File: config.mk
export PLATFORM = asap7
export DESIGN_NAME = bus_arbiter_2m
export DESIGN_NICKNAME = d
export VERILOG_FILES = /design/src/rtl/bus_arb_pkg.sv /design/src/rtl/bus_arb_timeout.sv /design/src/rtl/bus_arbiter_2m.sv
export SDC_FILE = /design/constraint.sdc
export NUM_CORES = 1
export LEC_CHECK = 0
export ABC_AREA = 1
export BUFFER_PORTS_ARGS = -buffer_cell BUFx4_ASAP7_75t_R
export CAP_MARGIN = 20
export CORE_MARGIN = 1
export CORE_UTILIZATION = 62
export CORNER = BC
export DETAILED_ROUTE_END_ITERATION = 8
export PLACE_DENSITY = 0.85
export SETUP_SLACK_MARGIN = 30.0
export SYNTH_ARGS = -nofsm -noshare
export SYNTH_HDL_FRONTEND = slang
export SYNTH_HIERARCHICAL = 1
export SYNTH_MINIMUM_KEEP_SIZE = 0
export SYNTH_SLANG_ARGS = --single-unit
File: constraint.sdc
# times in ps, capacitances in fF
create_clock -name clk -period 480 [get_ports clk]
set_input_delay 0 -clock clk [delete_from_list [all_inputs] [get_ports clk]]
set_output_delay 0 -clock clk [all_outputs]
set_load 10 [all_outputs]
File: src/rtl/bus_arb_pkg.sv
// Shared types and mux-select encodings for the two-master bus arbiter.
package bus_arb_pkg;

    typedef enum logic [1:0] {
        IDLE = 2'd0,
        GNT0 = 2'd1,
        GNT1 = 2'd2,
        GAP  = 2'd3
    } state_t;

    localparam logic [1:0] SEL_NONE = 2'd0;
    localparam logic [1:0] SEL_M0   = 2'd1;
    localparam logic [1:0] SEL_M1   = 2'd2;

endpackage

File: src/rtl/bus_arb_timeout.sv
// Grant-hold counter: cleared on grant entry, counts while enabled, saturates at the limit.
module bus_arb_timeout #(
    parameter int TIMEOUT_CYCLES = 16,
    parameter int CNT_W          = 8
) (
    input  logic clk,
    input  logic rst_n,
    input  logic clr,
    input  logic en,
    output logic expired
);

    localparam logic [CNT_W-1:0] LAST = CNT_W'(TIMEOUT_CYCLES - 1);

    logic [CNT_W-1:0] count;

    always_ff @(posedge clk or negedge rst_n) begin
        if (!rst_n)
            count <= '0;
        else if (clr)
            count <= '0;
        else if (en && (count != LAST))
            count <= count + CNT_W'(1);
    end

    assign expired = en && (count == LAST);

endmodule

File: src/rtl/bus_arbiter_2m.sv
// Two-master round-robin bus arbiter with forced release after TIMEOUT_CYCLES.
module bus_arbiter_2m
    import bus_arb_pkg::*;
#(
    parameter int TIMEOUT_CYCLES = 16,
    parameter int CNT_W          = 8
) (
    input  logic       clk,
    input  logic       rst_n,
    input  logic       req_0,
    input  logic       req_1,
    input  logic       done,
    output logic       grant_0,
    output logic       grant_1,
    output logic [1:0] sel,
    output logic       bus_busy,
    output logic       timeout
);

    state_t state, next;
    logic   last_m1;     // 1 when master 1 held the most recent grant
    logic   tmo_set, tmo_pend;
    logic   clr, en, expired;

    bus_arb_timeout #(
        .TIMEOUT_CYCLES (TIMEOUT_CYCLES),
        .CNT_W          (CNT_W)
    ) u_timeout (
        .clk     (clk),
        .rst_n   (rst_n),
        .clr     (clr),
        .en      (en),
        .expired (expired)
    );

    always_comb begin
        next    = state;
        tmo_set = 1'b0;
        case (state)
            IDLE: begin
                if (req_0 && req_1) next = last_m1 ? GNT0 : GNT1;
                else if (req_0)     next = GNT0;
                else if (req_1)     next = GNT1;
            end
            GNT0: begin
                if (done || !req_0 || expired) next = GAP;
                tmo_set = expired && !done;
            end
            GNT1: begin
                if (done || !req_1 || expired) next = GAP;
                tmo_set = expired && !done;
            end
            GAP:     next = IDLE;
            default: next = IDLE;
        endcase
    end

    assign clr = (state == IDLE) && (next != IDLE);
    assign en  = (state == GNT0) || (state == GNT1);

    always_ff @(posedge clk or negedge rst_n) begin
        if (!rst_n) begin
            state    <= IDLE;
            last_m1  <= 1'b1;
            tmo_pend <= 1'b0;
        end else begin
            state    <= next;
            tmo_pend <= tmo_set;
            if (clr) last_m1 <= (next == GNT1);
        end
    end

    // Output stage decodes the registered state, so grants trail the FSM by one cycle.
    always_ff @(posedge clk or negedge rst_n) begin
        if (!rst_n) begin
            grant_0  <= 1'b0;
            grant_1  <= 1'b0;
            sel      <= SEL_NONE;
            bus_busy <= 1'b0;
            timeout  <= 1'b0;
        end else begin
            grant_0  <= (state == GNT0);
            grant_1  <= (state == GNT1);
            sel      <= (state == GNT0) ? SEL_M0 : (state == GNT1) ? SEL_M1 : SEL_NONE;
            bus_busy <= (state == GNT0) || (state == GNT1);
            timeout  <= tmo_pend;
        end
    end

endmodule

==> impl_results.md, run 1 <==
* Startpoint types: flop
* Syn Inst Count at 108
* Sequential fraction of the synthesis area at 42.4%
* Post-route ant nets at 0
* Global route hottest layer: M3
* Synth cell types at 21
* Most used cell along the critical path: INVx1
* CTS tree: built
* Clock Tree Buf Depth at 2
* Die W at 6.80 um
* Final Worst Setup Slack at 269 ps
* Fin crit share at 43.9%
* Num Clock Sinks at 16
* Commonest cells in the netlist: 24 x INVx1, 16 x DFFASRHQNx1, 15 x OAI21x1, 13 x NOR2x1, 8 x NAND2x1
* Crit Path Category: flop to flop
* Die height at 6.80 um
* Worst-Skew Late Latency at 32 ps
* Pwr dens at 16,500 mW/mm2
* Critical path arrival at 230 ps
* Layout Nets at 148
* Antenna diode count at 0
* Placed cell area at 16.7 um2
* Worst Tran Pin Value at 99.2 ps
* Core area at 21.8 um2
* Largest cells by area after synthesis: DFFASRHQNx1 42%, OAI21x1 12%, NOR2x1 8.0%, INVx1 7.3%, NAND3x1 5.6%
* Most common cell in the netlist: INVx1
* Vias per Instance at 5.44
* Vias in the first global route at 927
* Crit-path slowest cell: DFFASRHQNx1
* Max incr delay on CP at 60 ps
* M2 Usage GRT at 13.6%
* RSZ-0062 raised after global routing: no
* Dpl ws at 276 ps
* Min-Delay Path Class: input pin to flop
* Avg Cell Area, Syn at 0.132 um2
* Total negative slack at 0 ps
* Htree depth at 1
* Overflow after GRT at 0
* Setup Skew at 2.15 ps
* Final HPWL DP at 163 um
* Number of synthesis warnings at 33
* Final Hold Viols at 0
* Initial core utilization at 65.5%
* Min Tclk post-route at 211 ps
* Worst VDD drop at 0.00773 V
* Power after layout at 0.293 mW
* CP cell instances: INVx1, NOR2x1, AOI21x1, INVx1, AND2x4, OAI21x1
* Num CTS Buffers at 3
* Final Instance Area at 17.7 um2
* CP Capture Type: flop
* Share of layout cells above drive strength 1 at 25.4%
* M3 global-route usage at 13.6%
* Maximum clock rate at 4740 MHz
* Top FF cell, synth: DFFASRHQNx1
* Synthesis-to-layout area growth at 24.2%
* Die area at 46.2 um2
* IO Pins at 11
* Relative slew slack at 69.0%
* Post-Syn Area at 14.3 um2
* Root buf cell: BUFx2
* Row cnt at 17
* #FFs+latches synth at 16
* TritonRoute pass-1 iters at 2
* Global-route wire length before repair at 367 um
* Detailed router's first-iteration violation count at 3
* Leak Pwr at 8.04 nW
* M4 Usage GRT at 1.72%
* # setup viols final at 0
* Async S/R FF share, synth at 100%
* DRC Markers at 0
* Fillers at 108
* CP Data Required Time at 499 ps
* Crit Path Max Fanout at 12
* Gr usage total at 6.59%
* Routed vias at 958
* Detailed Route WL at 212 um
* Final Max Tran Viols at 0
* PortBufs at 10
* Avg WL per Cell at 1.20 um
* Largest net degree at the start of global routing at 17
* Clk slew on worst S/H paths at 20 ps
* Synth area leader: DFFASRHQNx1
* Share of the synthesized area in the top cell type at 42.4%
* Max Cap Viol at 0
* Gp weighted congestion at 0.494
* Status: finished, final reports clean
[where the power goes]
part           total, mW  internal, mW  switching (mW)
sequential        0.0850        0.0663          0.0187
clock             0.0336        0.0178          0.0158
combinational      0.175        0.0605           0.114
[final timing paths]
path | depth (start not counted) | end | slack (ps) | from
max | 6 | u_timeout/count[5]$_DFFE_PN0P_ | 269 | state[1]$_DFF_PN0_
min | 5 | state[0]$_DFF_PN0_ | 4 | req_1
max reg2reg | 6 | u_timeout/count[5]$_DFFE_PN0P_ | 269 | state[1]$_DFF_PN0_
min reg2reg | 1 | timeout$_DFF_PN0_ | 32 | tmo_pend$_DFF_PN0_
max in group asynchronous | 4 | last_m1$_DFFE_PN1P_ | 442 | rst_n
min in group asynchronous | 4 | u_timeout/count[0]$_DFFE_PN0P_ | 10 | rst_n
[repair_timing]
action	4_1_cts	5_1_grt
hold endpoints to repair	20	0
hold buffers	9	0
setup buffers	0	0
setup endpoints to repair	0	0
resized for setup	0	0
[per-layer routing]
layer | wire (um) | vias up
M3 | 114 | 55
M6 | 0 | 0
M7 | 0 | -
M1 | - | 381
M2 | 68 | 510
M4 | 18 | 12
M5 | 10 | 0
[layout make-up]
type	instances	area, um2	area share [%]
Clock buffer	4	0.394	2.22
Inverter	24	1.05	5.92
Multi-Input combinational cell	63	6.87	38.7
Sequential cell	16	6.07	34.2
Tap cell	34	0.991	5.59
Tie cell	16	0.700	3.94
Timing Repair Buffer	19	1.68	9.45
[state kept, by name, indices dropped and copies added (netlist names)]
signal	count
timeout	1
tmo_pend	1
grant_1	1
state	2
bus_busy	1
sel	1
u_timeout/count	8
last_m1	1
[worst max-delay path: cells and delay by family (launching register included)]
family                 cells  cell delay, ps
AND/OR/NAND/NOR            2              49
AO/OA/AOI/OAI              2              19
flip-flops                 1              60
buffers and inverters      2              64
[cells by family (layout without fill, tap and decap cells)]
group,Yosys count,count (layout),synth area share (%)
AOI/OAI and AO/OA,24,24,19.3
xor gates and xnor gates,1,1,1.12
and+or+nand+nor,38,38,27.7
buffers and inverters,27,47,8.88
DFF,16,16,42.4
other,2,16,0.612
[per-stage QoR]
step | hold slack [ps] | std cells | util (%)
final | 4.10 | 176 | 81.4
after global placement | 9.26 | 163 | 76.5
after detailed placement | 9.50 | 163 | 76.5
after floorplan | -25.8 | 122 | -
after CTS | 3.35 | 176 | 81.4
after global routing | 4.20 | 176 | 81.4
[cell usage in the layout (no fill, tap or decap), drive strengths merged]
cell type	instances
AOI21	5
OA211	2
BUF	23
INV	24
NOR2	14
OAI21	15
NAND3	5
OA21	1
OR2	1
AND2	5
NOR3	1
AND3	3
TIEHI	16
NAND2	9
XOR2	1
AO21	1
DFFASRHQN	16
No activity file was read; power rests on OpenSTA's default activity.
==> run 2: changes to the inputs <==
--- a/config.mk
+++ b/config.mk
@@ -5,14 +5,14 @@
 export SDC_FILE = /design/constraint.sdc
 export NUM_CORES = 1
 export LEC_CHECK = 0
-export ABC_AREA = 1
+export ABC_AREA = 0
 export BUFFER_PORTS_ARGS = -buffer_cell BUFx4_ASAP7_75t_R
 export CAP_MARGIN = 20
 export CORE_MARGIN = 1
-export CORE_UTILIZATION = 62
+export CORE_UTILIZATION = 51
 export CORNER = BC
 export DETAILED_ROUTE_END_ITERATION = 8
-export PLACE_DENSITY = 0.85
+export PLACE_DENSITY = 0.76
 export SETUP_SLACK_MARGIN = 30.0
 export SYNTH_ARGS = -nofsm -noshare
 export SYNTH_HDL_FRONTEND = slang
==> constraint.sdc (replaced) <==
# times in ps, capacitances in fF
create_clock -name clk -period 180 [get_ports clk]
set_input_delay 0 -clock clk [delete_from_list [all_inputs] [get_ports clk]]
set_output_delay 0 -clock clk [all_outputs]
set_load 10 [all_outputs]
==> impl_results.md, run 2 <==
* Number of synthesis warnings at 33 (unchanged)
* # setup viols final at 0 (unchanged)
* Top flop regs: u_timeout/count: 8 flops, state: 2 flops (unchanged)
* R2R Setup Slk at 16 ps (was 269 ps)
* Async S/R FF share, synth at 100% (unchanged)
* Clock Tree Buf Depth at 2 (unchanged)
* Core area at 21.8 um2 (unchanged)
* Worst VDD drop at 0.0227 V (was 0.00773 V)
* Largest family of logic cells by synthesized area: simple AND/OR/NAND/NOR gates (unchanged)
* Htree depth at 1 (unchanged)
* Critical path arrival at 186 ps (was 230 ps)
* Setup Skew at 2.54 ps (was 2.15 ps)
* Die W at 6.82 um (was 6.80 um)
* Gr usage total at 6.86% (was 6.59%)
* Layout Nets at 137 (was 148)
* Detailed Route WL at 240 um (was 212 um)
* Fin crit share at 90.9% (was 43.9%)
* Num CTS Buffers at 3 (unchanged)
* Antenna diode count at 0 (unchanged)
* #FFs+latches synth at 16 (unchanged)
* Post-route ant nets at 0 (unchanged)
* Most common cell in the netlist: DFFASRHQNx1 (was INVx1)
* Max FFs per register at 8 (unchanged)
* Final HPWL DP at 155 um (was 163 um)
* Avg WL per Cell at 1.45 um (was 1.20 um)
* Share of the synthesized area in the top cell type at 51.1% (was 42.4%)
* TritonRoute pass-1 iters at 2 (unchanged)
* Synth area leader: DFFASRHQNx1 (unchanged)
* Initial core utilization at 54.4% (was 65.5%)
* Total negative slack at 0 ps (unchanged)
* Final Worst Setup Slack at 16.3 ps (was 269 ps)
* Vias in the first global route at 871 (was 927)
* Min-Delay Path Class: input pin to flop (unchanged)
* Final Max Tran Viols at 0 (unchanged)
* Core Util, Final at 78.3% (was 81.4%)
* IO Pins at 11 (unchanged)
* Most flop-heavy register: u_timeout/count (unchanged)
* CP Data Required Time at 202 ps (was 499 ps)
* CTS tree: built (unchanged)
* Dpl ws at 15.4 ps (was 276 ps)
* Xor and xnor area share after synthesis at 4.30% (was 1.12%)
* Most frequent cells in the layout: 19 x BUFx3, 16 x DFFASRHQNx1, 16 x TIEHIx1 (was 24 x INVx1, 16 x DFFASRHQNx1, 16 x TIEHIx1, 15 x OAI21x1, 13 x NOR2x1)
* Post-synthesis simple-gate area fraction at 26.3% (was 27.7%)
* Relative slew slack at 83.1% (was 69.0%)
* Complex-gate fraction of the synthesized area at 10.7% (was 19.3%)
* Crit Path Max Fanout at 4 (was 12)
* Fin cells at 165 (was 176)
* PortBufs at 10 (unchanged)
* Maximum clock rate at 6110 MHz (was 4740 MHz)
* Die area at 46.6 um2 (was 46.2 um2)
* Largest net degree at the start of global routing at 17 (unchanged)
* Row cnt at 17 (unchanged)
* Status: finished, final reports clean (unchanged)
* DRC Markers at 0 (unchanged)
* Vias per Instance at 5.58 (was 5.44)
* Avg Cell Area, Syn at 0.150 um2 (was 0.132 um2)
* Routed vias at 921 (was 958)
* Largest cells by area after synthesis: DFFASRHQNx1 51%, AND3x1 5.2%, INVx1 4.4%, NAND2x1 4.4%, NOR2x1 2.9% (was DFFASRHQNx1 42%, OAI21x1 12%, NOR2x1 8.0%, INVx1 7.3%, NAND3x1 5.6%)
* Startpoint types: flop (unchanged)
* Pwr dens at 47,800 mW/mm2 (was 16,500 mW/mm2)
* Worst Tran Pin Value at 54.1 ps (was 99.2 ps)
* Global-route wire length before repair at 385 um (was 367 um)
* Num Clock Sinks at 16 (unchanged)
* Adder-Cell Fraction of Synth Area at 0% (unchanged)
* Leak Pwr at 9.20 nW (was 8.04 nW)
* Synthesis-to-layout area growth at 44.0% (was 24.2%)
* Post-Syn Area at 11.9 um2 (was 14.3 um2)
* Clk slew on worst S/H paths at 21 ps (was 20 ps)
* Share of layout cells above drive strength 1 at 46.6% (was 25.4%)
* Max Cap Viol at 0 (unchanged)
* Worst-Skew Late Latency at 33 ps (was 32 ps)
* Sequential fraction of the synthesis area at 51.1% (was 42.4%)
* Top FF cell, synth: DFFASRHQNx1 (unchanged)
* Overflow after GRT at 0 (unchanged)
* Root buf cell: BUFx2 (unchanged)
* Min Tclk post-route at 164 ps (was 211 ps)
* Synth cell types at 28 (was 21)
* Gp weighted congestion at 0.498 (was 0.494)
* Placed cells at 143 (was 163)
* Final Hold Viols at 0 (unchanged)
* CP Capture Type: flop (unchanged)
* Die height at 6.82 um (was 6.80 um)
* Crit Path Category: flop to flop (unchanged)
* Syn Inst Count at 79 (was 108)
* Commonest cells in the netlist: 16 x DFFASRHQNx1, 12 x INVx1, 7 x AND3x1, 6 x NAND2x1, 4 x NOR2x1 (was 24 x INVx1, 16 x DFFASRHQNx1, 15 x OAI21x1, 13 x NOR2x1, 8 x NAND2x1)
* Detailed router's first-iteration violation count at 15 (was 3)
* RSZ-0062 raised after global routing: yes (was no)
* Most common cell after layout, fill and taps aside: BUFx3 (was INVx1)
[run 2: cell types whose count changed after synthesis, sizes merged, moves of 3 or more]
cell	delta
NAND2	-3
INV	-12
OR4	+4
NOR2	-9
OAI21	-13
AND2	-4
AND3	+6
AOI21	-4
NAND3	-5
[run 2: worst max-delay path: stages (launching register included)]
cell and delay [ps]:
DFFASRHQNx1 50, XOR2x1 22, BUFx3 19, AND4x1 26, OR4x2 15, AND3x2 20
[run 2: power by group]
group | total, mW | internal [mW] | switching (mW)
Sequential | 0.199 | 0.173 | 0.0262
Clock | 0.0926 | 0.0475 | 0.0451
Combinational | 0.525 | 0.265 | 0.260
Total | 0.817 | 0.486 | 0.331
[run 2: cells by family after synthesis]
group / Yosys count
AO/OA/AOI/OAI: 11
buffers and inverters: 15
XOR/XNOR: 3
flip-flops: 16
AND/OR/NAND/NOR: 32
other: 2
[run 2: final cells by class]
class | count | area, um2
clock buffers | 4 | 0.394
fillers | 110 | 4.72
inverters | 12 | 0.569
multi-input cells | 46 | 5.03
flip-flops and latches | 16 | 6.07
well taps | 34 | 0.991
tie cells | 16 | 0.700
repair buffers | 37 | 3.34
[run 2: repair_timing]
item | in CTS | in global routing
setup buffers | 8 | 3
hold buffers | 7 | 0
resized for setup | 3 | 2
setup endpoints to repair | 9 | 10
pin swaps | 7 | 10
hold endpoints to repair | 20 | 0
[run 2: layer usage]
metal | routed length (um) | vias up | track usage (%)
M6 | 0 | 0 | 0
M3 | 130 | 56 | 14.7
M7 | 0 | - | 0
M1 | - | 346 | -
M4 | 21 | 8 | 1.91
M5 | 6 | 0 | 2.54
M2 | 81 | 511 | 14.3
[run 2: stage by stage]
step / cell area (um2) / power, mW / hold WS [ps]
5_1_grt: 17.1 / 0.837 / 7.13
3_3_place_gp: 15.1 / 0.615 / 9.59
2_1_floorplan: 12.6 / 0.525 / -25.8
4_1_cts: 16.8 / 0.792 / 6.73
3_5_place_dp: 15.1 / 0.621 / 9.53
6_report: 17.1 / 0.817 / 7.59
[run 2: final timing paths]
path                                    start                              to  depth (start not counted)
setup reg to reg           state[1]$_DFF_PN0_              state[0]$_DFF_PN0_                          5
setup / recovery           state[1]$_DFF_PN0_              state[0]$_DFF_PN0_                          5
min in group asynchronous               rst_n  u_timeout/count[2]$_DFFE_PN0P_                          4
hold reg to reg            tmo_pend$_DFF_PN0_               timeout$_DFF_PN0_                          1
max in group asynchronous               rst_n             last_m1$_DFFE_PN1P_                          4
hold / removal                           done              tmo_pend$_DFF_PN0_                          5
==> run 3: changes to the inputs <==
--- a/config.mk
+++ b/config.mk
@@ -5,17 +5,15 @@
 export SDC_FILE = /design/constraint.sdc
 export NUM_CORES = 1
 export LEC_CHECK = 0
-export ABC_AREA = 0
+export ABC_AREA = 1
 export BUFFER_PORTS_ARGS = -buffer_cell BUFx4_ASAP7_75t_R
 export CAP_MARGIN = 20
 export CORE_MARGIN = 1
 export CORE_UTILIZATION = 51
 export CORNER = BC
 export DETAILED_ROUTE_END_ITERATION = 8
-export PLACE_DENSITY = 0.76
+export PLACE_DENSITY = 0.75
 export SETUP_SLACK_MARGIN = 30.0
 export SYNTH_ARGS = -nofsm -noshare
 export SYNTH_HDL_FRONTEND = slang
-export SYNTH_HIERARCHICAL = 1
-export SYNTH_MINIMUM_KEEP_SIZE = 0
 export SYNTH_SLANG_ARGS = --single-unit
==> impl_results.md, run 3 <==
* M4 Usage GRT at 1.60% (was 1.91%)
* Routed vias at 921 (unchanged)
* Final Hold Viols at 0 (unchanged)
* Max FFs per register at 8 (unchanged)
* Num Clock Sinks at 16 (unchanged)
* Die area at 48.9 um2 (was 46.6 um2)
* Synthesis-to-layout area growth at 42.0% (was 44.0%)
* Min Tclk post-route at 161 ps (was 164 ps)
* Root buf cell: BUFx2 (unchanged)
* Largest net degree at the start of global routing at 17 (unchanged)
* Post-route ant nets at 0 (unchanged)
* Avg WL per Cell at 1.20 um (was 1.45 um)
* Max Cap Viol at 0 (unchanged)
* Gr usage total at 5.98% (was 6.86%)
* Async S/R FF share, synth at 100% (unchanged)
* Clock Tree Buf Depth at 2 (unchanged)
* Vias in the first global route at 921 (was 871)
* Global route hottest layer: M3 (unchanged)
* Initial core utilization at 52.7% (was 54.4%)
* Top FF cell, synth: DFFASRHQNx1 (unchanged)
* CP Data Required Time at 199 ps (was 202 ps)
* Status: finished, final reports clean (unchanged)
* Psw at 0.362 mW (was 0.331 mW)
* Share of the synthesized area in the top cell type at 47.7% (was 51.1%)
* Most frequent cells in the layout: 18 x BUFx3, 17 x INVx1, 16 x DFFASRHQNx1, 16 x TIEHIx1 (was 19 x BUFx3, 16 x DFFASRHQNx1, 16 x TIEHIx1)
* Htree depth at 1 (unchanged)
* Number of synthesis warnings at 1 (was 33)
* Most flop-heavy register: u_timeout.count (was u_timeout/count)
* Leak Pwr at 9.79 nW (was 9.20 nW)
* Crit Path Category: flop to flop (unchanged)
* M2 Usage GRT at 13.0% (was 14.3%)
* Crit Path Max Fanout at 5 (was 4)
* Post-Syn Area at 12.7 um2 (was 11.9 um2)
* CP Capture Type: flop (unchanged)
* PortBufs at 10 (unchanged)
* Die height at 7.00 um (was 6.82 um)
* Gp weighted congestion at 0.477 (was 0.498)
* Logic pwr share at 63.7% (was 64.3%)
* Pwr dens at 44,200 mW/mm2 (was 47,800 mW/mm2)
* Core area at 24.1 um2 (was 21.8 um2)
* Vias per Instance at 5.12 (was 5.58)
* Clock Power Share at 11.1% (was 11.3%)
* Fin crit share at 89.5% (was 90.9%)
* Detailed Route WL at 216 um (was 240 um)
* # setup viols final at 0 (unchanged)
* Avg Cell Area, Syn at 0.140 um2 (was 0.150 um2)
* Maximum clock rate at 6210 MHz (was 6110 MHz)
* Synth cell types at 23 (was 28)
* Fillers at 116 (was 110)
* Die W at 7.00 um (was 6.82 um)
* Sw frac at 45.3% (was 40.6%)
* IO Pins at 11 (unchanged)
* RSZ-0062 raised after global routing: yes (unchanged)
* #FFs+latches synth at 16 (unchanged)
* Largest cells by area after synthesis: DFFASRHQNx1 48%, NOR2x1 6.9%, INVx1 6.2%, NAND2x1 5.5%, AOI21x1 4.6% (was DFFASRHQNx1 51%, AND3x1 5.2%, INVx1 4.4%, NAND2x1 4.4%, NOR2x1 2.9%)
* Global-route wire length before repair at 388 um (was 385 um)
* Most common cell in the netlist: INVx1 (was DFFASRHQNx1)
* Final Max Tran Viols at 0 (unchanged)
* Total negative slack at 0 ps (unchanged)
* Relative slew slack at 84.1% (was 83.1%)
* Sequential fraction of the synthesis area at 47.7% (was 51.1%)
* CTS tree: built (unchanged)
* TritonRoute pass-1 iters at 2 (unchanged)
* Worst-Skew Late Latency at 32 ps (was 33 ps)
* Synth area leader: DFFASRHQNx1 (unchanged)
* Commonest cells in the netlist: 18 x INVx1, 16 x DFFASRHQNx1, 10 x NOR2x1, 8 x NAND2x1, 6 x AO21x1 (was 16 x DFFASRHQNx1, 12 x INVx1, 7 x AND3x1, 6 x NAND2x1, 4 x NOR2x1)
* Worst Tran Pin Value at 50.9 ps (was 54.1 ps)
* Top flop regs: u_timeout.count: 8 flops, state: 2 flops (was u_timeout/count: 8 flops, state: 2 flops)
* Syn Inst Count at 91 (was 79)
* Layout Nets at 150 (was 137)
* M3 global-route usage at 13.0% (was 14.7%)
* Most common cell after layout, fill and taps aside: BUFx3 (unchanged)
* Setup Skew at 2.22 ps (was 2.54 ps)
* Worst VDD drop at 0.0230 V (was 0.0227 V)
* Min-Delay Path Class: input pin to flop (unchanged)
* Startpoint types: flop (unchanged)
* Pint at 0.437 mW (was 0.486 mW)
* Clk slew on worst S/H paths at 21 ps (about the same)
* DRC Markers at 0 (unchanged)
* Num CTS Buffers at 3 (unchanged)
* Sequential share of power at 25.2% (was 24.4%)
* Overflow after GRT at 0 (unchanged)
* Antenna diode count at 0 (unchanged)
* Final HPWL DP at 149 um (was 155 um)
* Share of layout cells above drive strength 1 at 39.6% (was 46.6%)
* Row cnt at 18 (was 17)
* Detailed router's first-iteration violation count at 8 (was 15)
* Power after layout at 0.799 mW (was 0.817 mW)
* Critical path arrival at 180 ps (was 186 ps)
run 3: changes by cell type after synthesis, sizes merged, moves of 2 or more:
cell / before / now
OR3: 2 / 0
OR4: 4 / 0
OAI22: 0 / 2
NOR2: 5 / 13
INV: 12 / 19
AND2: 1 / 4
AND3: 9 / 5
NAND2: 6 / 9
AO21: 2 / 6
AOI21: 1 / 5
run 3: critical path: stages, from the launching register on:
cell and delay, ps:
DFFASRHQNx1 47, NOR2x1 14, AND2x4 18, AOI21x1 8, BUFx6f 17, INVx3 6
OR2x2 15, AND3x2 20
run 3: final timing paths:
check,start,endpoint,slack [ps],cells after the start
setup / recovery,u_timeout.count[2]$_DFFE_PN0P_,u_timeout.count[0]$_DFFE_PN0P_,19,7
hold reg to reg,tmo_pend$_DFF_PN0_,timeout$_DFF_PN0_,30,1
hold / removal,done,tmo_pend$_DFF_PN0_,1,4
setup reg to reg,u_timeout.count[2]$_DFFE_PN0P_,u_timeout.count[0]$_DFFE_PN0P_,19,7
min in group asynchronous,rst_n,state[0]$_DFF_PN0_,11,4
max in group asynchronous,rst_n,last_m1$_DFFE_PN1P_,141,4
run 3: cell type report:
| class | instances | area [um2] | area share (%) |
|---|---|---|---|
| clock buffer | 4 | 0.394 | 2.18 |
| tie | 16 | 0.700 | 3.87 |
| sequential | 16 | 6.07 | 33.5 |
| tap | 36 | 1.05 | 5.81 |
| inverter | 19 | 0.889 | 4.92 |
| timing repair buffer | 35 | 3.18 | 17.6 |
| multi-input combinational | 54 | 5.80 | 32.1 |
run 3: logic make-up after synthesis:
kind of cell | Yosys count | share of synthesized area, %
flops | 16 | 47.7
buf+inv | 21 | 7.79
simple gates | 34 | 27.6
other cells | 1 | 0.344
compound gates | 18 | 15.3
xor+xnor | 1 | 1.26
run 3: what timing repair did:
| action | 4_1_cts | 5_1_grt |
|---|---|---|
| hold endpoints to repair | 20 | 0 |
| endpoints found under the setup margin | 8 | 8 |
| pin swaps | 9 | 11 |
| cloned | 1 | 0 |
| hold buffers | 6 | 0 |
| gates resized for setup | 4 | 0 |
| setup buffers | 9 | 2 |
run 3: layer usage:
metal | routed length, um | part of all wire, %
M5 | 4 | 1.9
M2 | 80 | 37
M3 | 115 | 53
M7 | 0 | 0
M4 | 16 | 7.4
M6 | 0 | 0
run 3: stage by stage:
step           util [%]  hold slack [ps]  instances  cell area (um2)  worst slack (ps)
6_report           74.9             1.16        180             18.1              19.0
5_1_grt            74.9            0.436        180             18.1              17.3
4_1_cts            74.2            0.748        178             17.9              21.7
3_5_place_dp       66.3             9.67        158             16.0              8.78
3_3_place_gp       66.3             9.65        158             16.0              11.9
2_1_floorplan         -            -25.8        106             13.4              6.50
run 3: power by group through the flow:
stage               Combinational [mW]  Sequential (mW)  Clock (mW)
finish                           0.509            0.201      0.0890
global route                     0.526            0.204      0.0932
CTS                              0.505            0.202      0.0898
detailed placement               0.413            0.209           0
global placement                 0.409            0.207           0
floorplan                        0.328            0.214           0
